==> src/rtl/fetch_unit.sv <==
// -----------------------------------------------------------------------------
// fetch_unit
//   Pipelined instruction fetch unit. Holds the fetch PC, issues in-order
//   requests to a ready/valid instruction memory, and buffers the returned
//   words together with their PCs in a DEPTH-entry FIFO that decode pops.
//   Branch/jump redirects flush the FIFO, retarget the PC and discard every
//   response still in flight for the old stream. A misaligned redirect target
//   raises a sticky fault and halts fetch until reset.
//
// Ports
//   clk              clock, all state updates on posedge
//   rst              synchronous active-low reset
//   fetch_en         1 = may issue new requests
//   imem_req_valid   request valid
//   imem_req_addr    request address (current fetch PC)
//   imem_req_ready   imem accepts the request this cycle
//   imem_resp_valid  response word valid (returned in request order)
//   imem_resp_data   response word
//   redirect_sel     00 none, 01 PC-relative, 10 register-indirect, 11 none
//   redirect_pc      PC of the redirecting instruction
//   redirect_imm     signed offset for PC-relative redirects
//   redirect_rs1     base register value for register-indirect redirects
//   instr_valid      FIFO head valid
//   instr_data       FIFO head instruction (zero when not valid)
//   instr_pc         FIFO head PC (zero when not valid)
//   instr_ready      decode pops the head when instr_valid & instr_ready
//   fetch_fault      sticky misaligned-target fault
// -----------------------------------------------------------------------------
module fetch_unit #(
  parameter int unsigned     XLEN         = 32,
  parameter int unsigned     ILEN         = 32,
  parameter int unsigned     DEPTH        = 4,
  parameter logic [XLEN-1:0] RESET_VECTOR = '0
) (
  input  logic            clk,
  input  logic            rst,
  input  logic            fetch_en,
  output logic            imem_req_valid,
  output logic [XLEN-1:0] imem_req_addr,
  input  logic            imem_req_ready,
  input  logic            imem_resp_valid,
  input  logic [ILEN-1:0] imem_resp_data,
  input  logic [1:0]      redirect_sel,
  input  logic [XLEN-1:0] redirect_pc,
  input  logic [XLEN-1:0] redirect_imm,
  input  logic [XLEN-1:0] redirect_rs1,
  output logic            instr_valid,
  output logic [ILEN-1:0] instr_data,
  output logic [XLEN-1:0] instr_pc,
  input  logic            instr_ready,
  output logic            fetch_fault
);

  localparam int unsigned AW = $clog2(DEPTH);
  localparam int unsigned CW = AW + 1;

  typedef enum logic [0:0] {
    ST_RUN  = 1'b0,
    ST_HALT = 1'b1
  } state_e;

  state_e          state_q, state_d;
  logic [XLEN-1:0] fetch_pc_q, fetch_pc_d;
  logic [XLEN-1:0] resp_pc_q, resp_pc_d;
  logic [CW-1:0]   outstanding_q, outstanding_d;
  logic [CW-1:0]   drop_cnt_q, drop_cnt_d;
  logic [CW-1:0]   count_q, count_d;
  logic [AW-1:0]   rd_ptr_q, rd_ptr_d;
  logic [AW-1:0]   wr_ptr_q, wr_ptr_d;
  logic            fault_q, fault_d;

  logic [ILEN-1:0] data_mem_q [DEPTH];
  logic [XLEN-1:0] pc_mem_q   [DEPTH];

  logic            run_s;
  logic            redir_s;
  logic [XLEN-1:0] target_s;
  logic            misaligned_s;
  logic [CW:0]     inflight_s;
  logic            credit_ok_s;
  logic            req_valid_s;
  logic            hs_s;
  logic            resp_acc_s;
  logic            resp_drop_s;
  logic            push_s;
  logic            instr_valid_s;
  logic            pop_s;

  // Decode of state, redirect target and the per-cycle handshake events
  always_comb begin
    run_s = 1'b0;
    case (state_q)
      ST_RUN:  run_s = 1'b1;
      ST_HALT: run_s = 1'b0;
      default: run_s = 1'b0;
    endcase

    redir_s = run_s & ((redirect_sel == 2'b01) | (redirect_sel == 2'b10));

    if (redirect_sel == 2'b01) begin
      target_s = redirect_pc + redirect_imm;
    end else begin
      // register-indirect jumps clear bit 0 of the computed address
      target_s = redirect_rs1 & {{(XLEN-1){1'b1}}, 1'b0};
    end
    misaligned_s = (target_s[1:0] != 2'b00);

    // credit: buffered words plus words still in flight may never exceed DEPTH,
    // so every response always finds a free FIFO slot
    inflight_s  = {1'b0, count_q} + {1'b0, outstanding_q};
    credit_ok_s = (inflight_s < (CW+1)'(DEPTH));

    // no request in a redirect cycle: the new target is issued next cycle
    req_valid_s = rst & run_s & fetch_en & credit_ok_s & ~redir_s;
    hs_s        = req_valid_s & imem_req_ready;

    // a response with nothing outstanding is stray and ignored entirely
    resp_acc_s  = imem_resp_valid & (outstanding_q != {CW{1'b0}});
    resp_drop_s = resp_acc_s & (drop_cnt_q != {CW{1'b0}});
    push_s      = resp_acc_s & ~resp_drop_s & run_s & ~redir_s;

    instr_valid_s = run_s & (count_q != {CW{1'b0}});
    // a flush makes a concurrent pop void
    pop_s         = instr_valid_s & instr_ready & ~redir_s;
  end

  // Next-state logic for PC, counters, FIFO pointers and FSM
  always_comb begin
    state_d       = state_q;
    fetch_pc_d    = fetch_pc_q;
    resp_pc_d     = resp_pc_q;
    outstanding_d = outstanding_q + CW'(hs_s) - CW'(resp_acc_s);
    drop_cnt_d    = drop_cnt_q - CW'(resp_drop_s);
    count_d       = count_q;
    rd_ptr_d      = rd_ptr_q;
    wr_ptr_d      = wr_ptr_q;
    fault_d       = fault_q;

    if (redir_s) begin
      count_d  = {CW{1'b0}};
      rd_ptr_d = {AW{1'b0}};
      wr_ptr_d = {AW{1'b0}};
      // everything still in flight belongs to the old stream; the response
      // arriving this cycle (if any) is discarded directly
      drop_cnt_d = outstanding_q + CW'(hs_s) - CW'(resp_acc_s);
      if (misaligned_s) begin
        state_d = ST_HALT;
        fault_d = 1'b1;
      end else begin
        fetch_pc_d = target_s;
        resp_pc_d  = target_s;
      end
    end else begin
      if (hs_s) begin
        fetch_pc_d = fetch_pc_q + XLEN'(4);
      end else begin
        fetch_pc_d = fetch_pc_q;
      end
      if (push_s) begin
        wr_ptr_d  = wr_ptr_q + AW'(1);
        resp_pc_d = resp_pc_q + XLEN'(4);
      end else begin
        wr_ptr_d  = wr_ptr_q;
        resp_pc_d = resp_pc_q;
      end
      if (pop_s) begin
        rd_ptr_d = rd_ptr_q + AW'(1);
      end else begin
        rd_ptr_d = rd_ptr_q;
      end
      count_d = count_q + CW'(push_s) - CW'(pop_s);
    end
  end

  // State registers with synchronous active-low reset
  always_ff @(posedge clk) begin
    if (!rst) begin
      state_q       <= ST_RUN;
      fetch_pc_q    <= RESET_VECTOR;
      resp_pc_q     <= RESET_VECTOR;
      outstanding_q <= {CW{1'b0}};
      drop_cnt_q    <= {CW{1'b0}};
      count_q       <= {CW{1'b0}};
      rd_ptr_q      <= {AW{1'b0}};
      wr_ptr_q      <= {AW{1'b0}};
      fault_q       <= 1'b0;
    end else begin
      state_q       <= state_d;
      fetch_pc_q    <= fetch_pc_d;
      resp_pc_q     <= resp_pc_d;
      outstanding_q <= outstanding_d;
      drop_cnt_q    <= drop_cnt_d;
      count_q       <= count_d;
      rd_ptr_q      <= rd_ptr_d;
      wr_ptr_q      <= wr_ptr_d;
      fault_q       <= fault_d;
    end
  end

  // FIFO storage; entries are only read below count_q, so no reset is needed
  always_ff @(posedge clk) begin
    if (push_s) begin
      data_mem_q[wr_ptr_q] <= imem_resp_data;
      pc_mem_q[wr_ptr_q]   <= resp_pc_q;
    end
  end

  assign imem_req_valid = req_valid_s;
  assign imem_req_addr  = fetch_pc_q;
  assign instr_valid    = instr_valid_s;
  assign instr_data     = instr_valid_s ? data_mem_q[rd_ptr_q] : {ILEN{1'b0}};
  assign instr_pc       = instr_valid_s ? pc_mem_q[rd_ptr_q]   : {XLEN{1'b0}};
  assign fetch_fault    = fault_q;

endmodule

==> config.mk <==
export PLATFORM = ihp-sg13g2
export DESIGN_NAME = fetch_unit
export DESIGN_NICKNAME = d
export VERILOG_FILES = /design/src/rtl/fetch_unit.sv
export SDC_FILE = /design/constraint.sdc
export NUM_CORES = 1
export LEC_CHECK = 0
export BUFFER_PORTS_ARGS = -buffer_cell sg13g2_buf_2
export CORE_UTILIZATION = 53
export DETAILED_ROUTE_END_ITERATION = 12
export PLACE_DENSITY = 0.74
export SLEW_MARGIN = 20
export SYNTH_ARGS = -nofsm -noshare
export SYNTH_HDL_FRONTEND = slang
export SYNTH_SLANG_ARGS = --single-unit
==> constraint.sdc <==
create_clock -name clk -period 2.45 [get_ports clk]
set_clock_uncertainty 0.1 [all_clocks]
set_input_delay 0.735 -clock clk [delete_from_list [all_inputs] [get_ports clk]]
set_output_delay 0.735 -clock clk [all_outputs]
set_load 0.02 [all_outputs]
# Yosys cells after proc, flatten, opt, wreduce, memory -nomap -nowiden
# Memories as Yosys holds them, arrays and structs flattened. A register that Yosys moved wholly into a read port is not among the register bits.
# Cells that the tools add are included.
# Widths: inputs -> output; s select.
[totals]
regBits = 78
mem_bits_rw = 256
input_bits = 136
output_inout_bits = 99
elab_cells = 70
mem_count = 2
[memory_table]
columns = ["memory", "depth", "width", "rd", "rd_clocked_by_memory_dff", "wr", "line", "source"]
rows = [
  ["data_mem_q", 4, 32, 1, 1, 1, "72", "logic [ILEN-1:0] data_mem_q [DEPTH];"],
  ["pc_mem_q", 4, 32, 1, 1, 1, "73", "logic [XLEN-1:0] pc_mem_q [DEPTH];"],
]
[op_classes]
add_sub_neg = 11
magnitude_cmp = 1
n_eq_ne = 3
mux = 16
bitwise = 19
n_reduce_logical = 10
[op_table]
columns = ["cell", "count"]
rows = [
  ["$mux 32", 8],
  ["$add 32x3->32 const B", 2],
  ["$add 32x32->32", 1],
  ["$and 1x1->1", 14],
  ["$reduce_bool 3->1", 3],
  ["$sub 3x1->3", 3],
  ["$mux 2", 4],
  ["$add 3x1->3", 2],
  ["$reduce_and 2->1", 3],
  ["$reduce_bool 2->1", 3],
  ["$add 2x1->2 const B", 2],
  ["$add 3x3->4", 1],
  ["$lt 4x3->1 const B", 1],
  ["$not 1->1", 4],
  ["$mux 3", 1],
  ["$eq 2x1->1 const B", 1],
  ["$eq 2x2->1 const B", 1],
  ["$mux 1", 2],
  ["$ne 2x2->1 const B", 1],
  ["$pmux 1 s2", 1],
  ["$reduce_or 2->1", 1],
  ["$or 1x1->1", 1],
]

# Longest topological paths before layout
# Gate-level depths: netlist of the first run.
[depth]
ltp_word = 10
ltp_mapped = 16
ltp_nobuf = 10

# Least setup slack after synthesis of the first run
# No wires, ideal clock.
[synth_path]
path_kind = "input-to-reg"
startpoint = "input port redirect_imm[2]"
endpoint = "register resp_pc_q[29]"
setup_ns = 0.126
t_arrival_ns = 2.210
t_required_ns = 2.224
slack_ns = 0.013
stages = 16
path_buffers = 6
path_cell_list = "buf_2 > a21oi_1 > o21ai_1 > buf_2 > o21ai_1 > buf_2 > nand3_1 > buf_2 > a21o_1 > buf_4 > a221oi_1 > buf_4 > nor2_1 > o21ai_1 > mux2_1 > a21oi_1"
[synth_via]
elab_chain_len = 4
[synth_lines]
columns = ["element", "line", "source"]
rows = [
  ["from (decl)", "45", "input logic [XLEN-1:0] redirect_imm,"],
  ["$add 32x32->32", "101", "target_s = redirect_pc + redirect_imm;"],
  ["$mux 32", "100", "if (redirect_sel == 2'b01) begin"],
  ["$mux 32", "146", "if (misaligned_s) begin"],
  ["$mux 32", "139", "if (redir_s) begin"],
  ["to (signal assigned)", "190", "resp_pc_q <= resp_pc_d;"],
  ["to (decl)", "64", "logic [XLEN-1:0] resp_pc_q, resp_pc_d;"],
]
# Every way passes these cells. The select of a mux whose other input is x is not followed.
# A chain may end at the register's enable or synchronous reset.

# Worst setup path after layout of the first run
[layout_path]
startpoint = "input port redirect_sel[1]"
endpoint = "output port imem_req_valid"
[layout_via]
elab_chain_len = 5
elab_cells_between_ends = 6
cone_classes = "2 x eq/ne; 4 x bitwise"
[layout_lines]
columns = ["element", "line", "source"]
rows = [
  ["from (decl)", "43", "input logic [1:0] redirect_sel,"],
  ["$eq 2x1->1 or $eq 2x2->1 (tied branches)", "98", "redir_s = run_s & ((redirect_sel == 2'b01) | (redirect_sel == 2'b10));"],
  ["$or 1x1->1 *", "98", ""],
  ["$and 1x1->1 *", "98", ""],
  ["$not 1->1 *", "114", "req_valid_s = rst & run_s & fetch_en & credit_ok_s & ~redir_s;"],
  ["$and 1x1->1 *", "114", ""],
  ["to (decl)", "38", "output logic imem_req_valid,"],
]
# Mark *: on every way between the ends. The rest lies on a longest branch, timed or not.

==> impl_metrics.csv, run 1 <==
group,metric,value,unit
outcome,outcome,"complete, no violations",
logic_synthesis,synth_seq_cells,334,
final_layout,area_growth,21.7,%
clock_network,clkLatencyLatePin,0.33,ns
global_routing,overflow,0,
final_layout,stdcell_count,2520,
final_layout,final_common_cell,"tiehi",
setup_path,start_kind,"primary input",
setup_path,worstPathRequired,1.62,ns
route,detail_route.wl_per_cell,26.9,um
logic_synthesis,ys.flop_type,"dfrbpq_1",
setup_path,slowest_stage,"xnor2_1",
clock_network,clkTransAtPathRegs,0.02,ns
floorplanning,num_tap_cells,0,
logic_synthesis,synth.yosys.seq_area_share,47.3,%
final_layout,layout_common_cells,"334 x tiehi, 333 x dfrbpq_1, 276 x buf_2",
timing,fmax,421,MHz
floorplanning,dieArea,0.0844,sq mm
timing,fin_crit,2.38,ns
clock_network,cts_buffers,51,
pwr,p_leak,1.68,uW
placed_design,port_buffers,233,
worst_hold_path,hold_class,"flip-flop to flip-flop",
setup_path,cp.arrival,1.54,ns
floorplanning,fp.dieW,290,um
final_layout,n_antenna_cell,0,
logic_synthesis,syn_inst,1868,
timing,hold_violations,0,
setup_path,cpMostUsedCell,"buf_2",
logic_synthesis,ys_warn_count,1,
floorplanning,io-pin-count,235,
clock_network,h-tree-depth,3,
setup_path,cp-startpoint,"redirect_sel[1]",
final_layout,drive_above_1_share,15.8,%
timing,drv_fanout,0,
setup_path,critPathKind,"primary input to output port",
clock_network,clockBufferDepth,3,
route,ant_nets,0,
timing,slew-limit-headroom,87.1,%
worst_hold_path,min_from,"pc_mem_q[3][25]",
global_routing,first_global_vias,15400,
setup_path,crit_path_end_kind,"output port",
timing,worst_slack,0.0736,ns
setup_path,critical_path.top_delay_family,"XOR/XNOR gates",
logic_synthesis,postSynthAreaPerCell,18.5,sq um
floorplanning,dieHeight,290,um
setup_path,rrSetupSlack,0.29,ns
pwr,report.power.total,14900,uW
route,wl,67700,um
run,drv_cap,0,
placed_design,dpl_worst_slack,-0.147,ns
clock_network,cts_tree,"done",
route,drcViolationCount,0,
setup_path,critPathMaxFanout,4,
route,drt_iter0_drc,864,
final_layout,layout.nets,2651,
floorplanning,initial_utilization,53.6,%
floorplanning,rows,67,
floorplanning,fp.coreArea,0.0646,sq mm
timing,final_max_slew_viol_count,0,
setup_path,r2r_start,"imem_req_addr[6]",
placed_design,place_congestion,0.563,
global_routing,antenna_found_initial,0,
route,first_pass_iters,4,
route,vias,14800,
global_routing,grt_pass1_wl,105000,um
timing,rsz0062_at_grt,"false",
logic_synthesis,netlist_area,0.0346,sq mm
global_routing,grtUsageTotal,10.3,%
setup_path,path_cells,"buf_2, xnor2_1, o21ai_1, nor3_1, buf_2",
timing,min_period_over_period,97.0,%
pwr,ir_worst_vdd,9.38,mV
placed_design,dp_cells,2462,
global_routing,grt_start_max_net_pins,9,
clock_network,cts.sink_count,334,
setup_path,crit_buf_inv,2,
timing,worst_pin_slew,0.323,ns
clock_network,clockRootBuffer,"buf_8",
clock_network,cts_setup_buffers,0,
logic_synthesis,ys_types,36,
timing,setup_violations,0,
setup_path,max_stage_delay,0.27,ns
route,viasPerCell,5.88,
pwr,p_per_area,354,mW/mm^2
placed_design,dpl.hpwl,54500,um
-- stage by stage --
stage / setup TNS (ns) / util [%] / instance area (sq um) / hold slack, ns
floorplan: 0 / - / 37000 / 0.162
global placement: -1.60 / 61.5 / 39700 / 0.171
detailed placement: -2.62 / 61.5 / 39700 / 0.180
CTS: 0 / 65.2 / 42100 / 0.187
global route: 0 / 65.2 / 42100 / 0.200
finish: 0 / 65.2 / 42100 / 0.188
-- worst paths after layout --
path,cells past startpoint,to
worst max-delay path,5,imem_req_valid
worst min-delay path,2,pc_mem_q[3][25]
worst max register to register,10,imem_req_addr[30]
worst min register to register,2,pc_mem_q[3][25]
-- logic make-up (layout without fill, tap and decap cells) --
| family | count (synthesis) | count (layout) | share of synthesized area [%] |
|---|---|---|---|
| simple gates | 532 | 532 | 13.8 |
| xor+xnor | 61 | 61 | 2.56 |
| mux | 314 | 314 | 20.2 |
| other cells | 1 | 334 | 0.0210 |
| compound gates | 325 | 325 | 9.20 |
| flops | 334 | 334 | 47.3 |
| buf+inv | 301 | 620 | 7.01 |
-- worst min-delay path: stages (launching register included) --
cell,delay (ns)
dfrbpq_1,0.17
nand2_1,0.04
o21ai_1,0.04
-- power breakdown --
group          switching, uW  internal, uW
logic                    857          1010
registers                227          8100
clock network           1610          3100
total                   2690         12200
-- sequential cells by signal, indices dropped and copies added (netlist names), named ones only --
signal / cells
resp_pc_q: 31
imem_req_addr: 31
count_q: 3
data_mem_q: 128
rd_ptr_q: 2
pc_mem_q: 128
wr_ptr_q: 2
drop_cnt_q: 3
fetch_fault: 1
outstanding_q: 3
-- synthesized netlist by cell type, drive strengths merged, types with 3 or more instances --
| master | n | area [sq um] |
|---|---|---|
| a21o | 19 | 241 |
| a21oi | 109 | 994 |
| a221oi | 22 | 319 |
| a22oi | 22 | 239 |
| and2 | 101 | 916 |
| and3 | 20 | 254 |
| and4 | 10 | 145 |
| buf | 249 | 2140 |
| dfrbpq | 334 | 16400 |
| inv | 52 | 283 |
| mux2 | 250 | 4540 |
| mux4 | 64 | 2440 |
| nand2 | 95 | 689 |
| nand2b | 20 | 187 |
| nand3 | 52 | 472 |
| nand3b | 4 | 50.8 |
| nand4 | 12 | 131 |
| nor2 | 112 | 813 |
| nor2b | 3 | 27.2 |
| nor3 | 60 | 559 |
| nor4 | 16 | 218 |
| o21ai | 153 | 1390 |
| or2 | 16 | 145 |
| or3 | 6 | 78.0 |
| or4 | 5 | 72.6 |
| xnor2 | 38 | 552 |
| xor2 | 23 | 334 |
-- metal layers --
metal / vias to the layer above / global-route usage, % / wire, um
Metal5: - / 0 / 6
Metal4: 2 / 0.117 / 1500
Metal3: 279 / 16.0 / 29300
Metal2: 6733 / 26.3 / 36900
Metal1: 7803 / - / -
-- cell type report --
class	instances	area (sq um)
fill	3078	22500
sequential	334	16400
multi-input combinational	1232	15800
timing repair buffer	510	4810
tie	334	2420
clock buffer	57	2390
inverter	52	283
clock inverter	1	7.26
-- timing repair --
item	CTS	global route
gates resized for setup	0	2
setup endpoints to repair	0	32
hold buffers	0	0
Power figures use the tool's default switching activity.
==> run 2: changes to the inputs <==
Settings changed: ABC_AREA from default to 1, CORE_UTILIZATION 53 to 59, PLACE_DENSITY 0.74 to 0.79.
Clock period 2.45 ns to 2.2 ns, I/O delays scaled along.
==> run 2 against run 1 <==
Compared with the run above:
- the run now ends with negative setup slack unresolved
- area after synthesis is 4.0% lower
- register-to-register slack worse by 1.0 ns
- wire length is 9.8% higher
- largest cell class unchanged
- cell count is 33% higher
- core utilization is 14 points higher
==> impl_metrics.csv, run 2 <==
group,metric,value,unit
placed_design,dp_cells,3195,
final_layout,drive_above_1_share,19.3,%
timing,finalSetupTns,-17.47,ns
route,wl,74300,um
global_routing,antenna_found_initial,0,
global_routing,grt_pass1_wl,116000,um
logic_synthesis,synthTopCellsByCount,"334 x dfrbpq_1, 314 x nand2_1, 310 x o21ai_1",
pwr,ir_worst_vdd,10.7,mV
timing,fmax,339,MHz
timing,slew-limit-headroom,89.8,%
global_routing,overflow,0,
clock_network,clkLatencyLatePin,0.32,ns
route,drcViolationCount,0,
pwr,p_leak,1.01,uW
clock_network,clockRootBuffer,"buf_8",
timing,min_period_over_period,134,%
run,drv_cap,0,
timing,drv_fanout,0,
final_layout,top_regs,"data_mem_q: 128 flops, pc_mem_q: 128 flops",
logic_synthesis,syn_inst,2369,
timing,worst_slack,-0.754,ns
route,wl_metal4,3620,um
floorplanning,num_tap_cells,0,
pwr,report.power.total,17600,uW
worst_hold_path,hold_class,"flip-flop to flip-flop",
timing,rsz0062_at_grt,"true",
outcome,violations,"negative setup slack",
timing,hold_violations,0,
clock_network,clkTransAtPathRegs,0.03,ns
setup_path,start_kind,"flip-flop",
logic_synthesis,ys_types,33,
setup_path,max_stage_delay,0.18,ns
logic_synthesis,ys.flop_type,"dfrbpq_1",
floorplanning,fp.dieW,272,um
timing,fin_crit,2.95,ns
setup_path,crit_path_end_kind,"flip-flop",
timing,worst_pin_slew,0.256,ns
route,wl_metal2,38500,um
placed_design,dpl.hpwl,55300,um
setup_path,critPathKind,"flip-flop to flip-flop",
route,dr.max_layer_used,"Metal5",
global_routing,first_global_vias,18600,
logic_synthesis,postSynthAreaPerCell,14.0,sq um
placed_design,dpl_worst_slack,-0.891,ns
route,wl_metal3,32200,um
final_layout,fin_util,79.6,%
logic_synthesis,synthTopCellsByArea,"dfrbpq_1 49%, o21ai_1 8.5%, a21oi_1 8.1%",
final_layout,area_growth,33.0,%
route,ant_nets,0,
route,detail_route.wl_per_cell,22.3,um
logic_synthesis,synth_most_common_cell,"dfrbpq_1",
final_layout,final_common_cell,"buf_1",
clock_network,cts_tree,"done",
final_layout,n_antenna_cell,0,
clock_network,h-tree-depth,3,
final_layout,layout.nets,3470,
placed_design,port_buffers,233,
logic_synthesis,ys_warn_count,1,
logic_synthesis,synth_seq_cells,334,
setup_path,cp.arrival,3.04,ns
floorplanning,dieArea,0.0741,sq mm
final_layout,stdcell_count,3339,
clock_network,clockBufferDepth,3,
route,viasPerCell,5.55,
logic_synthesis,synth.yosys.seq_area_share,49.3,%
logic_synthesis,synth_top_area_share,49.3,%
setup_path,slowest_stage,"dfrbpq_2",
timing,final_max_slew_viol_count,0,
floorplanning,fp.coreArea,0.0555,sq mm
timing,setup_violations,41,
floorplanning,initial_utilization,59.9,%
outcome,outcome,"finished with violations",
logic_synthesis,yosysTopAreaCell,"dfrbpq_1",
route,drt_iter0_drc,1042,
placed_design,place_congestion,0.587,
final_layout,layout_common_cells,"362 x buf_1, 334 x tiehi, 328 x dfrbpq_1",
route,first_pass_iters,5,
clock_network,cts.sink_count,334,
global_routing,grt_start_max_net_pins,9,
floorplanning,rows,62,
pwr,p_per_area,399,mW/mm^2
setup_path,worstPathRequired,2.29,ns
final_layout,fill_cells,2327,
clock_network,cts_buffers,51,
floorplanning,dieHeight,272,um
route,vias,18500,
setup_path,critPathMaxFanout,3,
floorplanning,io-pin-count,235,
logic_synthesis,netlist_area,0.0332,sq mm
global_routing,grtUsageTotal,12.7,%
run 2: cell count changes after synthesis, moves of 59 or more:
cell,delta
and2_1,-100
nor2_1,+122
mux2_1,-250
nand2b_1,+140
o21ai_1,+157
mux4_1,-64
nand3_1,+59
buf_2,-70
a21oi_1,+187
inv_1,+183
nand2_1,+219
run 2: routing by layer:
layer   vias up  track usage [%]
Metal5        -                0
Metal1     9612                -
Metal2     8342             31.2
Metal3      589             20.2
Metal4        4            0.574
run 2: power by group:
part / internal [uW] / switching, uW / total, uW
logic: 1140 / 1500 / 2640
clock network: 3450 / 1790 / 5250
registers: 9420 / 317 / 9740
run 2: layout make-up:
type                    count  area [sq um]  area share [%]
clock inverters             1          7.26          0.0164
clock buffers              57          2390            5.41
repair buffers            733          6870            15.6
flip-flops and latches    334         16400            37.1
multi-input cells        1603         14500            32.8
inverters                 277          1610            3.65
tie cells                 334          2420            5.49
run 2: critical path, delay by kind of cell (launching register included):
kind                      cells  cell delay [ns]
and+or+nand+nor              27             1.94
AOI/OAI and AO/OA             2             0.14
xor gates and xnor gates      1             0.11
DFF                           1             0.18
buffers and inverters         7             0.34
run 2: logic make-up (layout without fill, tap and decap cells):
logic type | Yosys count | count (layout) | share of synthesized area, %
AOI/OAI and AO/OA | 651 | 651 | 18.5
xor gates and xnor gates | 14 | 14 | 0.612
buffers and inverters | 431 | 1068 | 8.48
DFF | 334 | 334 | 49.3
other | 1 | 334 | 0.0219
and+or+nand+nor | 938 | 938 | 23.1
run 2: timing repair:
action / in CTS / in global routing
endpoints found under the setup margin: 100 / 121
endpoints found under the hold margin: 0 / 0
setup buffers: 112 / 63
pin swaps: 31 / 54
hold buffers: 0 / 0
resized for setup: 72 / 117
run 2: path summary, 6_finish.rpt:
check                                      start           endpoint  slack [ns]  depth (start not counted)
worst max-delay path            imem_req_addr[2]  imem_req_addr[31]       -0.75                         37
worst min register to register   pc_mem_q[0][28]    pc_mem_q[0][28]        0.19                          2
worst min-delay path             pc_mem_q[0][28]    pc_mem_q[0][28]        0.19                          2
worst max register to register  imem_req_addr[2]  imem_req_addr[31]       -0.75                         37
run 2: through the flow:
stage | hold WS (ns) | instance area (sq um)
CTS | 0.187 | 43700
floorplan | 0.166 | 35700
finish | 0.186 | 44200
global route | 0.195 | 44200
global placement | 0.175 | 40200
detailed placement | 0.179 | 40200
==> run 3: changes to the inputs <==
Settings changed: ABC_AREA 1 to default, PLACE_DENSITY 0.79 to 0.78.
==> run 3 against run 2 <==
Compared with the run above:
- the flow now finishes without violations
- core utilization is 4.8 points lower
- sequential power is 4.6% lower
- setup slack better by 0.78 ns
- sequential share of layout area is 0.95 points higher
- total power is 5.4% lower
- global-route usage is 1.1 points lower
- die area is 3.6% higher
- non-clock buffer count is 156 lower
- critical endpoint is now resp_pc_q[28]
- highest routed layer is now Metal4
==> impl_metrics.csv, run 3 (synthesis gave the netlist of run 1 again) <==
group,metric,value,unit
route,viasPerCell,5.97,
setup_path,critPathMaxFanout,5,
timing,rsz0062_at_grt,"true",
placed_design,place_congestion,0.570,
clock_network,h-tree-depth,3,
clock_network,clkLatencyLatePin,0.32,ns
route,detail_route.wl_per_cell,27.1,um
placed_design,dpl.hpwl,54700,um
setup_path,critPathKind,"primary input to flip-flop",
timing,final_max_slew_viol_count,0,
timing,slew-limit-headroom,88.9,%
route,drcViolationCount,0,
global_routing,grt_start_max_net_pins,9,
setup_path,crit_path_end_kind,"flip-flop",
timing,fmax,461,MHz
final_layout,layout.nets,2718,
global_routing,overflow,0,
final_layout,area_growth,24.4,%
clock_network,clockRootBuffer,"buf_8",
route,drt_iter0_drc,937,
final_layout,top_regs,"data_mem_q: 128 flops, pc_mem_q: 128 flops",
floorplanning,dieArea,0.0768,sq mm
timing,setup_violations,0,
timing,fin_crit,2.17,ns
clock_network,cts_buffers,51,
global_routing,grt_pass1_wl,107000,um
pwr,p_leak,1.22,uW
floorplanning,rows,63,
pwr,ir_worst_vdd,7.13,mV
floorplanning,initial_utilization,60.2,%
pwr,p_per_area,388,mW/mm^2
route,wl_metal2,38300,um
setup_path,start_kind,"primary input",
timing,worst_pin_slew,0.278,ns
final_layout,n_antenna_cell,0,
run,drv_cap,0,
route,wl_metal3,29300,um
floorplanning,fp.dieW,277,um
route,vias,15400,
outcome,outcome,"complete, no violations",
clock_network,clockBufferDepth,3,
route,wl,70100,um
worst_hold_path,hold_class,"flip-flop to flip-flop",
clock_network,holdBufCountCts,0,
setup_path,worstPathRequired,2.30,ns
placed_design,port_buffers,233,
clock_network,cts_tree,"done",
pwr,report.power.total,16700,uW
route,wl_metal4,2450,um
global_routing,antenna_found_initial,0,
floorplanning,num_tap_cells,0,
timing,drv_fanout,0,
timing,min_period_over_period,98.6,%
floorplanning,io-pin-count,235,
clock_network,cts.sink_count,334,
floorplanning,dieHeight,277,um
final_layout,final_common_cell,"tiehi",
route,ant_nets,0,
final_layout,drive_above_1_share,16.5,%
timing,hold_violations,0,
global_routing,grtUsageTotal,11.6,%
timing,whs,0.181,ns
floorplanning,fp.coreArea,0.0575,sq mm
setup_path,cp.arrival,2.26,ns
clock_network,clkTransAtPathRegs,0.03,ns
route,first_pass_iters,5,
final_layout,layout_common_cells,"334 x tiehi, 332 x dfrbpq_1, 271 x buf_2",
global_routing,first_global_vias,15500,
-- run 3: cell types whose count changed in the layout (fill, tap and decap cells not counted), sizes merged, moves of 64 or more --
cell    before  now
mux2         0  250
nand2      343   95
inv        278   53
a21oi      297  109
o21ai      310  153
buf        790  634
nor2       263  112
nand2b     159   20
and2         1  101
mux4         0   64
-- run 3: where the power goes --
part           switching [uW]  total [uW]  internal, uW
clock network            1780        5230          3450
registers                 261        9290          9020
logic                     992        2160          1170
total                    3030       16700         13600
-- run 3: what timing repair did --
item | CTS | global route
setup buffers | 2 | 8
resized for setup | 9 | 27
pin swaps | 1 | 18
setup endpoints to repair | 38 | 76
-- run 3: critical path, stage by stage --
cell	delay [ns]
buf_2	0.07
xnor2_1	0.16
nor3_2	0.08
a221oi_1	0.23
a21oi_2	0.11
a21o_2	0.17
a221oi_1	0.15
buf_2	0.13
or3_2	0.09
nand3_1	0.08
buf_4	0.10
a221oi_1	0.15
nor2_1	0.07
-- run 3: worst paths after layout --
path,startpoint,end,slack [ns],cells after the start
min reg2reg,pc_mem_q[3][6],pc_mem_q[3][6],0.18,2
min,pc_mem_q[3][6],pc_mem_q[3][6],0.18,2
max reg2reg,imem_req_addr[6],imem_req_addr[25],0.17,10
max,redirect_imm[12],resp_pc_q[28],0.03,13
-- run 3: layout make-up --
| type | count | area, sq um |
|---|---|---|
| repair buffers | 577 | 5700 |
| tie cells | 334 | 2420 |
| fillers | 2388 | 14500 |
| inverters | 52 | 283 |
| clock inverters | 1 | 7.26 |
| multi-input cells | 1232 | 15900 |
| clock buffers | 57 | 2390 |
| flip-flops and latches | 334 | 16400 |
-- run 3: per-stage QoR --
stage / std cells / area, sq um / TNS [ns] / setup slack [ns] / utilization, %
final: 2587 / 43000 / 0 / 0.0312 / 74.8
after global placement: 2519 / 40300 / -10.88 / -0.297 / 70.1
after floorplan: 2201 / 37200 / -0.880 / -0.130 / -
after detailed placement: 2519 / 40300 / -13.35 / -0.390 / 70.1
after CTS: 2579 / 42800 / 0 / 0.000743 / 74.4
after global routing: 2587 / 43000 / -0.0640 / -0.0322 / 74.8
-- run 3: layer usage --
layer,part of all wire (%),up-vias,track usage (%)
Metal2,55,7070,30.3
Metal3,42,418,17.5
Metal4,3.5,0,0.0954
Metal1,-,7956,-
Metal5,0,-,0
